### config.mk
export PLATFORM = ihp-sg13g2
export DESIGN_NAME = vector_alu_seq
export DESIGN_NICKNAME = d
export VERILOG_FILES = /design/src/rtl/vector_alu_seq.sv
export SDC_FILE = /design/constraint.sdc
export NUM_CORES = 1
export LEC_CHECK = 0
export BUFFER_PORTS_ARGS = -buffer_cell sg13g2_buf_4
export CAP_MARGIN = 20
export CORE_AREA = 17 17 291 294
export CTS_CLUSTER_DIAMETER = 50
export DETAILED_ROUTE_END_ITERATION = 7
export DIE_AREA = 0 0 308 311
export GPL_ROUTABILITY_DRIVEN = 0
export PLACE_DENSITY_LB_ADDON = 0.3
export SYNTH_ARGS = -nofsm -noshare
export SYNTH_HDL_FRONTEND = slang
export SYNTH_SLANG_ARGS = --single-unit
### constraint.sdc
create_clock -name clk -period 5.54 [get_ports clk]
set_input_delay 1.385 -clock clk [delete_from_list [all_inputs] [get_ports clk]]
set_output_delay 1.385 -clock clk [all_outputs]
set_load 0.02 [all_outputs]
### src/rtl/vector_alu_seq.sv
// Sequential SIMD ALU: per-lane ADD/SUB/MOV in one EXEC cycle, MUL by iterative shift-add over N cycles.
// busy/done/result are taken straight from flops so they are stable for a falling-edge sampler downstream.
module vector_alu_seq #(
   parameter int N     = 16,
   parameter int LANES = 4
) (
   input  logic                 clk,
   input  logic                 rst,
   input  logic                 start,
   input  logic [1:0]           op,
   input  logic [N*LANES-1:0]   a,
   input  logic [N*LANES-1:0]   b,
   output logic                 busy,
   output logic                 done,
   output logic [N*LANES-1:0]   result
);

   localparam int W     = N * LANES;
   localparam int CNT_W = $clog2(N) + 1;

   localparam logic [1:0] OP_ADD = 2'b00;
   localparam logic [1:0] OP_SUB = 2'b01;
   localparam logic [1:0] OP_MUL = 2'b10;

   // One bit per non-idle state so busy/done are single flop bits, never a decode.
   typedef enum logic [1:0] {
      IDLE = 2'b00,
      EXEC = 2'b01,
      DONE = 2'b10
   } state_t;

   state_t             state, state_nxt;
   logic [W-1:0]       a_q, b_q, acc_q;
   logic [W-1:0]       acc_nxt, a_shl, b_shr;
   logic [1:0]         op_q;
   logic [CNT_W-1:0]   cnt_q;
   logic               last_iter;

   function automatic logic [W-1:0] lane_alu(input logic [1:0]   f,
                                             input logic [W-1:0] x,
                                             input logic [W-1:0] y);
      logic [W-1:0] r;
      r = '0;
      for (int i = 0; i < LANES; i++) begin
         case (f)
            OP_ADD:  r[i*N +: N] = x[i*N +: N] + y[i*N +: N];
            OP_SUB:  r[i*N +: N] = x[i*N +: N] - y[i*N +: N];
            default: r[i*N +: N] = x[i*N +: N];
         endcase
      end
      return r;
   endfunction

   // Shift-add step: a_q holds a<<k, b_q holds b>>k, so bit 0 of b_q is multiplier bit k.
   always_comb begin
      acc_nxt = acc_q;
      a_shl   = a_q;
      b_shr   = b_q;
      for (int i = 0; i < LANES; i++) begin
         acc_nxt[i*N +: N] = acc_q[i*N +: N] + (b_q[i*N] ? a_q[i*N +: N] : {N{1'b0}});
         a_shl[i*N +: N]   = a_q[i*N +: N] << 1;
         b_shr[i*N +: N]   = b_q[i*N +: N] >> 1;
      end
   end

   assign last_iter = (cnt_q == CNT_W'(N - 1));

   always_ff @(posedge clk or negedge rst) begin
      if (!rst) begin
         state <= IDLE;
      end else begin
         state <= state_nxt;
      end
   end

   always_comb begin
      state_nxt = state;
      case (state)
         IDLE:    if (start) state_nxt = EXEC;
         EXEC:    if (op_q != OP_MUL || last_iter) state_nxt = DONE;
         DONE:    state_nxt = IDLE;
         default: state_nxt = IDLE;
      endcase
   end

   always_comb begin
      busy = state[0];
      done = state[1];
   end

   always_ff @(posedge clk or negedge rst) begin
      if (!rst) begin
         a_q    <= '0;
         b_q    <= '0;
         op_q   <= '0;
         acc_q  <= '0;
         cnt_q  <= '0;
         result <= '0;
      end else if (state == IDLE && start) begin
         a_q   <= a;
         b_q   <= b;
         op_q  <= op;
         acc_q <= '0;
         cnt_q <= '0;
      end else if (state == EXEC) begin
         if (op_q != OP_MUL) begin
            result <= lane_alu(op_q, a_q, b_q);
         end else if (last_iter) begin
            result <= acc_nxt;
         end else begin
            acc_q <= acc_nxt;
            a_q   <= a_shl;
            b_q   <= b_shr;
            cnt_q <= cnt_q + CNT_W'(1);
         end
      end
   end

endmodule

==> metrics.md, run 1 <==
| Metric | Value |
|---|---|
| # port buffers | 198 |
| Logic pwr share | 51.4% |
| Routed WL per cell | 27.1 µm |
| Detail Route Antenna Nets | 0 |
| Sequential area share after synthesis | 31.7% |
| PD cells | 298 nW/µm² |
| Sum Neg Setup Slack | 0 ps |
| Synth Cell Area | 40900 µm² |
| Post-CTS Setup Bufs | 0 |
| Fillers | 4047 |
| Max-fanout violation count | 0 |
| Int Power | 8.05 mW |
| Reg clk slew, reported paths | 30 ps |
| Wire length on Metal2 | 47400 µm |
| Post-synthesis register bit count | 265 |
| Reported net switching power | 5.59 mW |
| H-tree levels | 3 |
| Min Hold Slack | 284 ps |
| Area contributors post-synth | dfrbpq_1, o21ai_1, nand2_1 |
| Ports | 199 |
| Slew at the pin with the worst max-slew slack | 590 ps |
| Worst Slack Setup Final | 2230 ps |
| Detail Placement HPWL | 74800 µm |
| Worst Hold Class | register to register |
| # nets final | 3578 |
| DIE HEIGHT | 311 µm |
| Fin crit share | 59.7% |
| Number of vias per cell | 6.67 |
| Synthesized net count | 3397 |
| Area growth from synthesis to layout | 11.7% |
| Clock Sinks | 265 |
| RSZ-0062 raised after global routing | false |
| TritonCTS buffer count | 56 |
| Setup Skew | 14.4 ps |
| Total number of vias | 23.2k |
| DRC errors left | 0 |
| Metal3 WL | 40200 µm |
| Status | complete, no violations |
| Post-synth cell types | 39 |
| Total track usage | 12.4% |
| CP max FO | 8 |
| Share of layout cells above drive strength 1 | 8.97% |
| First-pass GRT wire length | 147000 µm |
| Cts repair resizes | 0 |
| Largest net degree at the start of global routing | 9 |
| Hold Buf Count CTS | 0 |
| Die W | 308 µm |
| Minimum clock period | 3310 ps |
| Worst-skew pair later-pin latency | 340 ps |
| Core Area | 74500 µm² |
| Clk root buf | buf_8 |
| Starting density of the core | 54.9% |
| Endpoint class of the critical path | register |
| VDD IR-drop max | 17.9 mV |
| Sw Share | 40.9% |
| Iter 0 DRT Violations | 1865 |
| Final Max Slew Viols | 0 |
| # diodes | 0 |
| Max Freq | 0.302 GHz |
| WS Path Type | register to register |
| CTS tree | done |
| Area occupied by multi-input gates | 23900 µm² |
| DRT Pass-1 Iters | 5 |
| Routed Metal4 length | 6380 µm |
| Dpl ws | 2360 ps |
| Clock Power Share | 16.8% |
| Final Setup Violations | 0 |
| Core Rows | 72 |
| Lkg Pwr | 2070 nW |
| Total length of routed wires | 94100 µm |
| Final hold violations | 0 |
| Grt total ovfl | 0 |
| Yosys warnings | 1 |
| Reg area | 13000 µm² |
| Yosys top cell area share | 31.7% |
| Total die area | 95800 µm² |
| Tapcells | 0 |
| Mean post-synth cell area | 12.5 µm² |
| Sequential share of power | 31.8% |
| Buffer levels on the longest clock path | 3 |
| Syn Inst Count | 3264 |
| Initial antenna violation count | 0 |
| Critical Path AT | 3500 ps |
| Slew HR | 76.5% |
| Number of global-route vias before repair | 22.0k |
| Yosys top cell by area | dfrbpq_1 |
| CP startpoint kind | register |
| Max-Cap Viols | 0 |
| CP required | 5730 ps |
==> synth_stat cells (all sizes together) <==
master / n
and4: 3
and3: 12
a21o: 52
xnor2: 190
a221oi: 48
dfrbpq: 265
inv: 122
xor2: 68
nor2: 335
nand3b: 14
or3: 16
nor4: 26
mux2: 36
or4: 8
nor3: 76
o21ai: 481
nand2: 392
or2: 44
a22oi: 55
a21oi: 313
nand4: 28
nand2b: 37
nand3: 124
mux4: 1
nor2b: 26
and2: 83
buf: 409
==> registers in the layout, indices dropped and copies added (netlist names) <==
register  count
a_q          64
acc_q        64
b_q          64
cnt_q         5
op_q          2
result       64
state         2
==> layout by cell type (no fill, tap or decap), types with 9 or more instances in the layout <==
cell type / n
inv_1: 123
or2_1: 44
or3_1: 16
nor2_1: 332
buf_16: 53
inv_2: 14
nand2b_1: 37
buf_8: 13
nand4_1: 28
o21ai_1: 481
a221oi_1: 48
nor2b_1: 25
dfrbpq_1: 265
a22oi_1: 55
a21oi_1: 305
nand2_1: 390
and3_1: 11
mux2_1: 36
xnor2_1: 190
buf_1: 334
nor3_1: 73
nand3_1: 124
a21o_1: 52
nand3b_1: 14
and2_1: 83
buf_4: 198
nor4_1: 19
xor2_1: 68
inv_4: 9
==> per-stage QoR <==
step / total power, mW / cell area (µm²) / utilization, % / instances
finish: 13.6 / 45700 / 61.4 / 3477
global route: 14.5 / 45700 / 61.4 / 3477
CTS: 13.6 / 45700 / 61.4 / 3477
detailed placement: 11.2 / 42800 / 57.5 / 3387
global placement: 11.0 / 42800 / 57.5 / 3387
floorplan: 9.54 / 40900 / - / 3264
==> power by group through the flow <==
stage | combinational (mW) | sequential [mW] | clock, mW
after floorplan | 5.55 | 3.99 | 0
after global placement | 6.67 | 4.32 | 0
after detailed placement | 6.88 | 4.34 | 0
after CTS | 6.93 | 4.33 | 2.30
after global routing | 7.72 | 4.42 | 2.38
final | 7.01 | 4.33 | 2.30
==> logic make-up (layout without fill, tap and decap cells) <==
kind of cell	Yosys count	in the layout	synth area share, %
simple gates	1224	1224	25.0
compound gates	949	949	22.5
buf+inv	531	744	9.96
flops	265	265	31.7
xor+xnor	258	258	9.15
mux	37	37	1.69
==> metal layers <==
layer   global-route usage (%)  part of all wire, %
Metal2                    31.0                   50
Metal4                   0.544                  6.8
Metal3                    19.2                   43
Metal5                       0                 0.17
==> path summary, 6_finish.rpt <==
| check | startpoint | depth (start not counted) | to | slack (ps) |
|---|---|---|---|---|
| hold / removal | cnt_q[4] | 2 | cnt_q[4] | 280 |
| setup / recovery | op_q[1] | 16 | result[47] | 2230 |
| max in group asynchronous | rst | 6 | result[25] | 3000 |
| setup reg to reg | op_q[1] | 16 | result[47] | 2230 |
| hold reg to reg | cnt_q[4] | 2 | cnt_q[4] | 280 |
| min in group asynchronous | rst | 1 | cnt_q[2] | 1300 |
==> area by class of cell <==
class,instances,share of cell area [%]
Sequential cell,265,28.4
Clock buffer,66,5.93
Timing Repair Buffer,532,11.6
Clock inverter,24,0.425
Inverter,122,1.48
Multi-Input combinational cell,2468,52.2
==> critical path, stage by stage (launching register included) <==
cell and delay (ps):
dfrbpq_1 250, buf_1 200, nand2b_1 290, buf_1 210
buf_1 190, nand2_1 140, a221oi_1 250, nor2_1 70
a221oi_1 280, a22oi_1 220, nor3_1 190, o21ai_1 130
o21ai_1 160, nand4_1 180, mux2_1 180, a21oi_2 50
nor4_1 140
Power figures use the tool's default switching activity.
==> run 2, diff against run 1 <==
- clock period: 5.54 -> 2.7 ns (I/O delays scaled with it)
==> metrics.md, run 2 (synthesis gave the netlist of run 1 again) <==
| Metric | Value |
|---|---|
| Status | finished, violations left (was complete, no violations) |
| Failing checks | setup timing |
| Area post-placement | 43200 µm² (was 42800 µm²) |
| Initial antenna violation count | 0 (unchanged) |
| Metal2 Usage GRT | 31.1% (was 31.0%) |
| Slew at the pin with the worst max-slew slack | 613 ps (was 590 ps) |
| CP top delay family | compound AO/OA/AOI/OAI gates (unchanged) |
| Endpoint class of the critical path | register (unchanged) |
| VDD IR-drop max | 14.4 mV (was 17.9 mV) |
| R2r worst-path depth | 16 (unchanged) |
| Metal3 WL | 41100 µm (was 40200 µm) |
| Logic pwr share | 52.2% (was 51.4%) |
| Worst-path cell chain | or4_1, buf_1, and2_1, a221oi_1, nand3_1, nor3_2, a221oi_1, buf_2, a22oi_1, o21ai_1, a221oi_1, o21ai_1, nand4_1, mux2_1, a21oi_2, nor4_1 (was buf_1, nand2b_1, buf_1, buf_1, nand2_1, a221oi_1, nor2_1, a221oi_1, a22oi_1, nor3_1, o21ai_1, o21ai_1, nand4_1, mux2_1, a21oi_2, nor4_1) |
| Commonest non-fill, non-tap cell in the layout | o21ai_1 (unchanged) |
| Clock Power Share | 16.9% (was 16.8%) |
| Total length of routed wires | 95900 µm (was 94100 µm) |
| Worst stage delay on the critical path | 300 ps (was 290 ps) |
| Global Route Metal4 Usage | 0.652% (was 0.544%) |
| Hold Buf Count CTS | 0 (unchanged) |
| Fillers | 3955 (was 4047) |
| TritonCTS buffer count | 54 (was 56) |
| Area growth from synthesis to layout | 13.8% (was 11.7%) |
| CTS tree | done (unchanged) |
| Final hold violations | 0 (unchanged) |
| Most frequent cell on the critical path | a221oi_1 (was buf_1) |
| Metal3 Use GR | 19.5% (was 19.2%) |
| Cell count along the critical path | 16 (unchanged) |
| Largest net degree at the start of global routing | 9 (unchanged) |
| H-tree levels | 3 (unchanged) |
| DRC errors left | 0 (unchanged) |
| Total number of vias | 23.5k (was 23.2k) |
| Starting density of the core | 54.9% (unchanged) |
| Reg-to-reg critical path startpoint | b_q[34] (was op_q[1]) |
| Fin crit share | 102% (was 59.7%) |
| CP required | 2880 ps (was 5730 ps) |
| Slew HR | 75.6% (was 76.5%) |
| Placed Cells | 3428 (was 3387) |
| Int Power | 17.0 mW (was 8.05 mW) |
| Non-Filler Instances | 3557 (was 3477) |
| Reg-to-reg critical path endpoint | result[47] (unchanged) |
| Sum Neg Setup Slack | -56.9 ps (was 0 ps) |
| PD cells | 616 nW/µm² (was 298 nW/µm²) |
| Tot Pwr | 28.7 mW (was 13.6 mW) |
| Setup Skew | 13.8 ps (was 14.4 ps) |
| Worst Slack Setup Final | -49.6 ps (was 2230 ps) |
| Sequential share of power | 30.9% (was 31.8%) |
| Total track usage | 12.5% (was 12.4%) |
| Total die area | 95800 µm² (unchanged) |
| First-pass GRT wire length | 148000 µm (was 147000 µm) |
| GR peak layer | Metal2 (unchanged) |
| Grt total ovfl | 0 (unchanged) |
| Final Max Slew Viols | 0 (unchanged) |
| Number of global-route vias before repair | 22.4k (was 22.0k) |
| Share of layout cells above drive strength 1 | 9.95% (was 8.97%) |
| Worst Setup SP | b_q[34] (was op_q[1]) |
| Ports | 199 (unchanged) |
| Slowest-stage cell, CP | or4_1 (was nand2b_1) |
| Minimum clock period | 2750 ps (was 3310 ps) |
| Clock Sinks | 265 (unchanged) |
| Core Area | 74500 µm² (unchanged) |
| Detail Route Antenna Nets | 0 (unchanged) |
| R2R Setup Slk | -50 ps (was 2230 ps) |
| Min Hold Slack | 279 ps (was 284 ps) |
| Max-fanout violation count | 0 (unchanged) |
| Clk root buf | buf_8 (unchanged) |
| # port buffers | 198 (unchanged) |
| Lkg Pwr | 2030 nW (was 2070 nW) |
| WS Path Type | register to register (unchanged) |
| Number of vias per cell | 6.62 (was 6.67) |
| CP max FO | 6 (was 8) |
| Die W | 308 µm (unchanged) |
| # diodes | 0 (unchanged) |
| RSZ-0062 raised after global routing | true (was false) |
| Reported net switching power | 11.7 mW (was 5.59 mW) |
| DRT Pass-1 Iters | 5 (unchanged) |
| Critical Path AT | 2930 ps (was 3500 ps) |
| Wire length on Metal2 | 48100 µm (was 47400 µm) |
| CP startpoint kind | register (unchanged) |
| Sw Share | 40.8% (was 40.9%) |
| # nets final | 3658 (was 3578) |
| Max Freq | 0.364 GHz (was 0.302 GHz) |
| Detail Placement HPWL | 75600 µm (was 74800 µm) |
| Max-Cap Viols | 0 (unchanged) |
| Buffer levels on the longest clock path | 3 (unchanged) |
| Reg clk slew, reported paths | 30 ps (about the same) |
| DIE HEIGHT | 311 µm (unchanged) |
| Routed WL per cell | 26.9 µm (was 27.1 µm) |
| Commonest non-fill, non-tap cells in the layout | o21ai_1, nand2_1, buf_1, nor2_1, a21oi_1 (unchanged) |
| Routed Metal4 length | 6540 µm (was 6380 µm) |
| Iter 0 DRT Violations | 1772 (was 1865) |
| Hold path cells | 2 (unchanged) |
| CP endpoint | result[47] (unchanged) |
| Worst-skew pair later-pin latency | 340 ps (about the same) |
| Tapcells | 0 (unchanged) |
| WP buf/inv | 2 (was 3) |
| Core Rows | 72 (unchanged) |
| Worst Hold Class | register to register (unchanged) |
| Design area | 46600 µm² (was 45700 µm²) |
| Final Setup Violations | 2 (was 0) |
[run 2: layout make-up]
type | instances | area, µm² | share of cell area (%)
Timing Repair Buffer | 614 | 6030 | 12.9
Multi-Input combinational cell | 2468 | 23900 | 51.4
Inverter | 122 | 675 | 1.45
Clock buffer | 70 | 2830 | 6.07
Sequential cell | 265 | 13000 | 27.9
Clock inverter | 18 | 140 | 0.300
[run 2: metrics by stage]
stage / worst slack [ps] / utilization, %
detailed placement: 37.2 / 58.0
CTS: 5.10 / 62.0
global placement: 175 / 58.0
finish: -49.6 / 62.5
floorplan: 407 / -
global route: -143 / 62.5
[run 2: worst reg2reg max path: stages, from the launching register on]
cell	delay [ps]
dfrbpq_2	200
or4_1	300
buf_1	130
and2_1	90
a221oi_1	210
nand3_1	250
nor3_2	130
a221oi_1	90
buf_2	110
a22oi_1	170
o21ai_1	120
a221oi_1	230
o21ai_1	150
nand4_1	80
mux2_1	120
a21oi_2	60
nor4_1	160
[run 2: routing by layer]
layer / vias to the layer above / part of all wire, %
Metal2: 10756 / 50
Metal5: - / 0.11
Metal1: 11703 / -
Metal4: 21 / 6.8
Metal3: 1056 / 43
[run 2: worst min path at each step]
stage               startpoint        to  slack [ps]
floorplan             cnt_q[4]  cnt_q[4]         250
detailed placement    cnt_q[4]  cnt_q[4]         270
global route          cnt_q[4]  cnt_q[4]         290
finish                cnt_q[4]  cnt_q[4]         280
CTS                   cnt_q[4]  cnt_q[4]         280
global placement      cnt_q[4]  cnt_q[4]         260
[run 2: repair_timing]
item,CTS,global route
endpoints found under the setup margin,0,13
setup buffers,0,41
resized for setup,0,18
[run 2: power groups by stage]
stage | Combinational [mW] | Clock [mW] | Sequential, mW
final | 15.0 | 4.84 | 8.87
after CTS | 14.4 | 4.84 | 8.85
after global routing | 16.5 | 5.00 | 9.03
after global placement | 13.9 | 0 | 8.83
after detailed placement | 14.3 | 0 | 8.88
after floorplan | 11.4 | 0 | 8.19
==> run 3, diff against run 2 <==
- clock period: 2.7 -> 2.78 ns (I/O delays scaled with it)
==> metrics.md, run 3 (synthesis gave the netlist of run 1 again) <==
| Metric | Value |
|---|---|
| Status | complete, no violations (was finished, violations left) |
| Reg area | 13000 µm² (about the same) |
| Largest net degree at the start of global routing | 9 (unchanged) |
| H-tree levels | 3 (unchanged) |
| Area growth from synthesis to layout | 13.2% (was 13.8%) |
| Commonest non-fill, non-tap cells in the layout | o21ai_1, nand2_1, buf_1, nor2_1, a21oi_1 (unchanged) |
| Area post-placement | 43100 µm² (was 43200 µm²) |
| Clock Sinks | 265 (unchanged) |
| Die W | 308 µm (unchanged) |
| Clk root buf | buf_8 (unchanged) |
| Max Freq | 0.368 GHz (was 0.364 GHz) |
| Detail Placement HPWL | 74700 µm (was 75600 µm) |
| Metal3 WL | 41200 µm (was 41100 µm) |
| Placed Cells | 3417 (was 3428) |
| DIE HEIGHT | 311 µm (unchanged) |
| Routed Metal4 length | 6350 µm (was 6540 µm) |
| Share of layout cells above drive strength 1 | 9.46% (was 9.95%) |
| CP max FO | 6 (unchanged) |
| Detail Route Antenna Nets | 0 (unchanged) |
| Min Hold Slack | 280 ps (was 279 ps) |
| Total track usage | 12.5% (about the same) |
| DRC errors left | 0 (unchanged) |
| CP required | 2970 ps (was 2880 ps) |
| Endpoint class of the critical path | register (unchanged) |
| TritonCTS buffer count | 55 (was 54) |
| WS Path Type | register to register (unchanged) |
| # nets final | 3633 (was 3658) |
| Iter 0 DRT Violations | 1892 (was 1772) |
| Total die area | 95800 µm² (unchanged) |
| Total number of vias | 23.5k (about the same) |
| Final hold violations | 0 (unchanged) |
| Max-Cap Viols | 0 (unchanged) |
| Non-Filler Instances | 3530 (was 3557) |
| Final Setup Violations | 0 (was 2) |
| Reg clk slew, reported paths | 30 ps (about the same) |
| Wire length on Metal2 | 47200 µm (was 48100 µm) |
| Buffer levels on the longest clock path | 3 (unchanged) |
| Worst Hold Class | register to register (unchanged) |
| Number of global-route vias before repair | 22.3k (was 22.4k) |
| Starting density of the core | 54.9% (unchanged) |
| Fin crit share | 97.7% (was 102%) |
| CP startpoint kind | register (unchanged) |
| DRT Pass-1 Iters | 5 (unchanged) |
| VDD IR-drop max | 10.4 mV (was 14.4 mV) |
| PD cells | 596 nW/µm² (was 616 nW/µm²) |
| CTS tree | done (unchanged) |
| Fillers | 3969 (was 3955) |
| Max-fanout violation count | 0 (unchanged) |
| Minimum clock period | 2720 ps (was 2750 ps) |
| Slew at the pin with the worst max-slew slack | 581 ps (was 613 ps) |
| Grt total ovfl | 0 (unchanged) |
| Ports | 199 (unchanged) |
| Sw Share | 40.6% (was 40.8%) |
| Final Max Slew Viols | 0 (unchanged) |
| Number of vias per cell | 6.65 (was 6.62) |
| Logic pwr share | 51.5% (was 52.2%) |
| Slew HR | 76.8% (was 75.6%) |
| Area occupied by multi-input gates | 23900 µm² (about the same) |
| First-pass GRT wire length | 147000 µm (was 148000 µm) |
| Top Layer Used | Metal5 (unchanged) |
| Initial antenna violation count | 0 (unchanged) |
| # port buffers | 198 (unchanged) |
| Lkg Pwr | 2040 nW (was 2030 nW) |
| Worst-skew pair later-pin latency | 330 ps (was 340 ps) |
| Clock Power Share | 17.2% (was 16.9%) |
| Core Area | 74500 µm² (unchanged) |
| Total length of routed wires | 94900 µm (was 95900 µm) |
| Reported net switching power | 11.2 mW (was 11.7 mW) |
| Int Power | 16.4 mW (was 17.0 mW) |
| Sequential share of power | 31.3% (was 30.9%) |
| Commonest non-fill, non-tap cell in the layout | o21ai_1 (unchanged) |
| Routed WL per cell | 26.9 µm (about the same) |
| Core Rows | 72 (unchanged) |
| Setup Skew | 11.7 ps (was 13.8 ps) |
| Tapcells | 0 (unchanged) |
| Critical Path AT | 2910 ps (was 2930 ps) |
| Design area | 46300 µm² (was 46600 µm²) |
| # diodes | 0 (unchanged) |
## run 3: metrics by stage
stage	power (mW)	setup WS [ps]	util [%]	setup TNS [ps]
after floorplan	19.0	487	-	0
after global placement	22.0	255	57.8	0
after detailed placement	22.4	134	57.8	0
after CTS	27.3	99.2	61.9	0
after global routing	29.4	-63.6	62.2	-77.3
final	27.6	64.7	62.2	0
## run 3: critical path, cell delays in order, from the launching register on
cell and delay, ps:
dfrbpq_1 210, or4_1 310, buf_1 100, buf_1 70
o21ai_1 80, a21oi_1 110, a221oi_1 160, buf_1 130
nor3_1 40, a221oi_1 100, buf_2 130, a22oi_1 120
o21ai_1 160, a221oi_1 120, o21ai_1 160, nand4_1 200
mux2_1 190, a21oi_2 60, nor4_1 140
## run 3: metal layers
metal	vias up	global-route usage [%]
Metal1	11642	-
Metal2	10722	30.5
Metal3	1094	19.6
Metal4	23	0.713
Metal5	-	0
## run 3: final timing paths
path,start,to,slack [ps],cells after the start
max,b_q[35],result[47],60,18
min,result[34],result[34],280,2
max reg2reg,b_q[35],result[47],60,18
min reg2reg,result[34],result[34],280,2
max in group asynchronous,rst,acc_q[22],1390,4
min in group asynchronous,rst,b_q[53],720,2
## run 3: power by group through the flow
stage	logic (mW)	registers (mW)	clock network, mW
3_3_place_gp	13.4	8.61	0
4_1_cts	13.9	8.63	4.76
3_5_place_dp	13.8	8.66	0
2_1_floorplan	11.1	7.95	0
5_1_grt	15.7	8.81	4.92
6_report	14.2	8.65	4.74
## run 3: cell type report
type                    count  share of cell area (%)
clock buffers              69                    6.19
repair buffers            588                    12.5
inverters                 122                    1.46
multi-input cells        2468                    51.5
clock inverters            18                   0.286
flip-flops and latches    265                    28.0
## run 3: repair_timing
action                     in CTS  in global routing
setup endpoints to repair       0                 15
hold buffers                    0                  0
setup buffers                   0                 26
resized for setup               0                  8
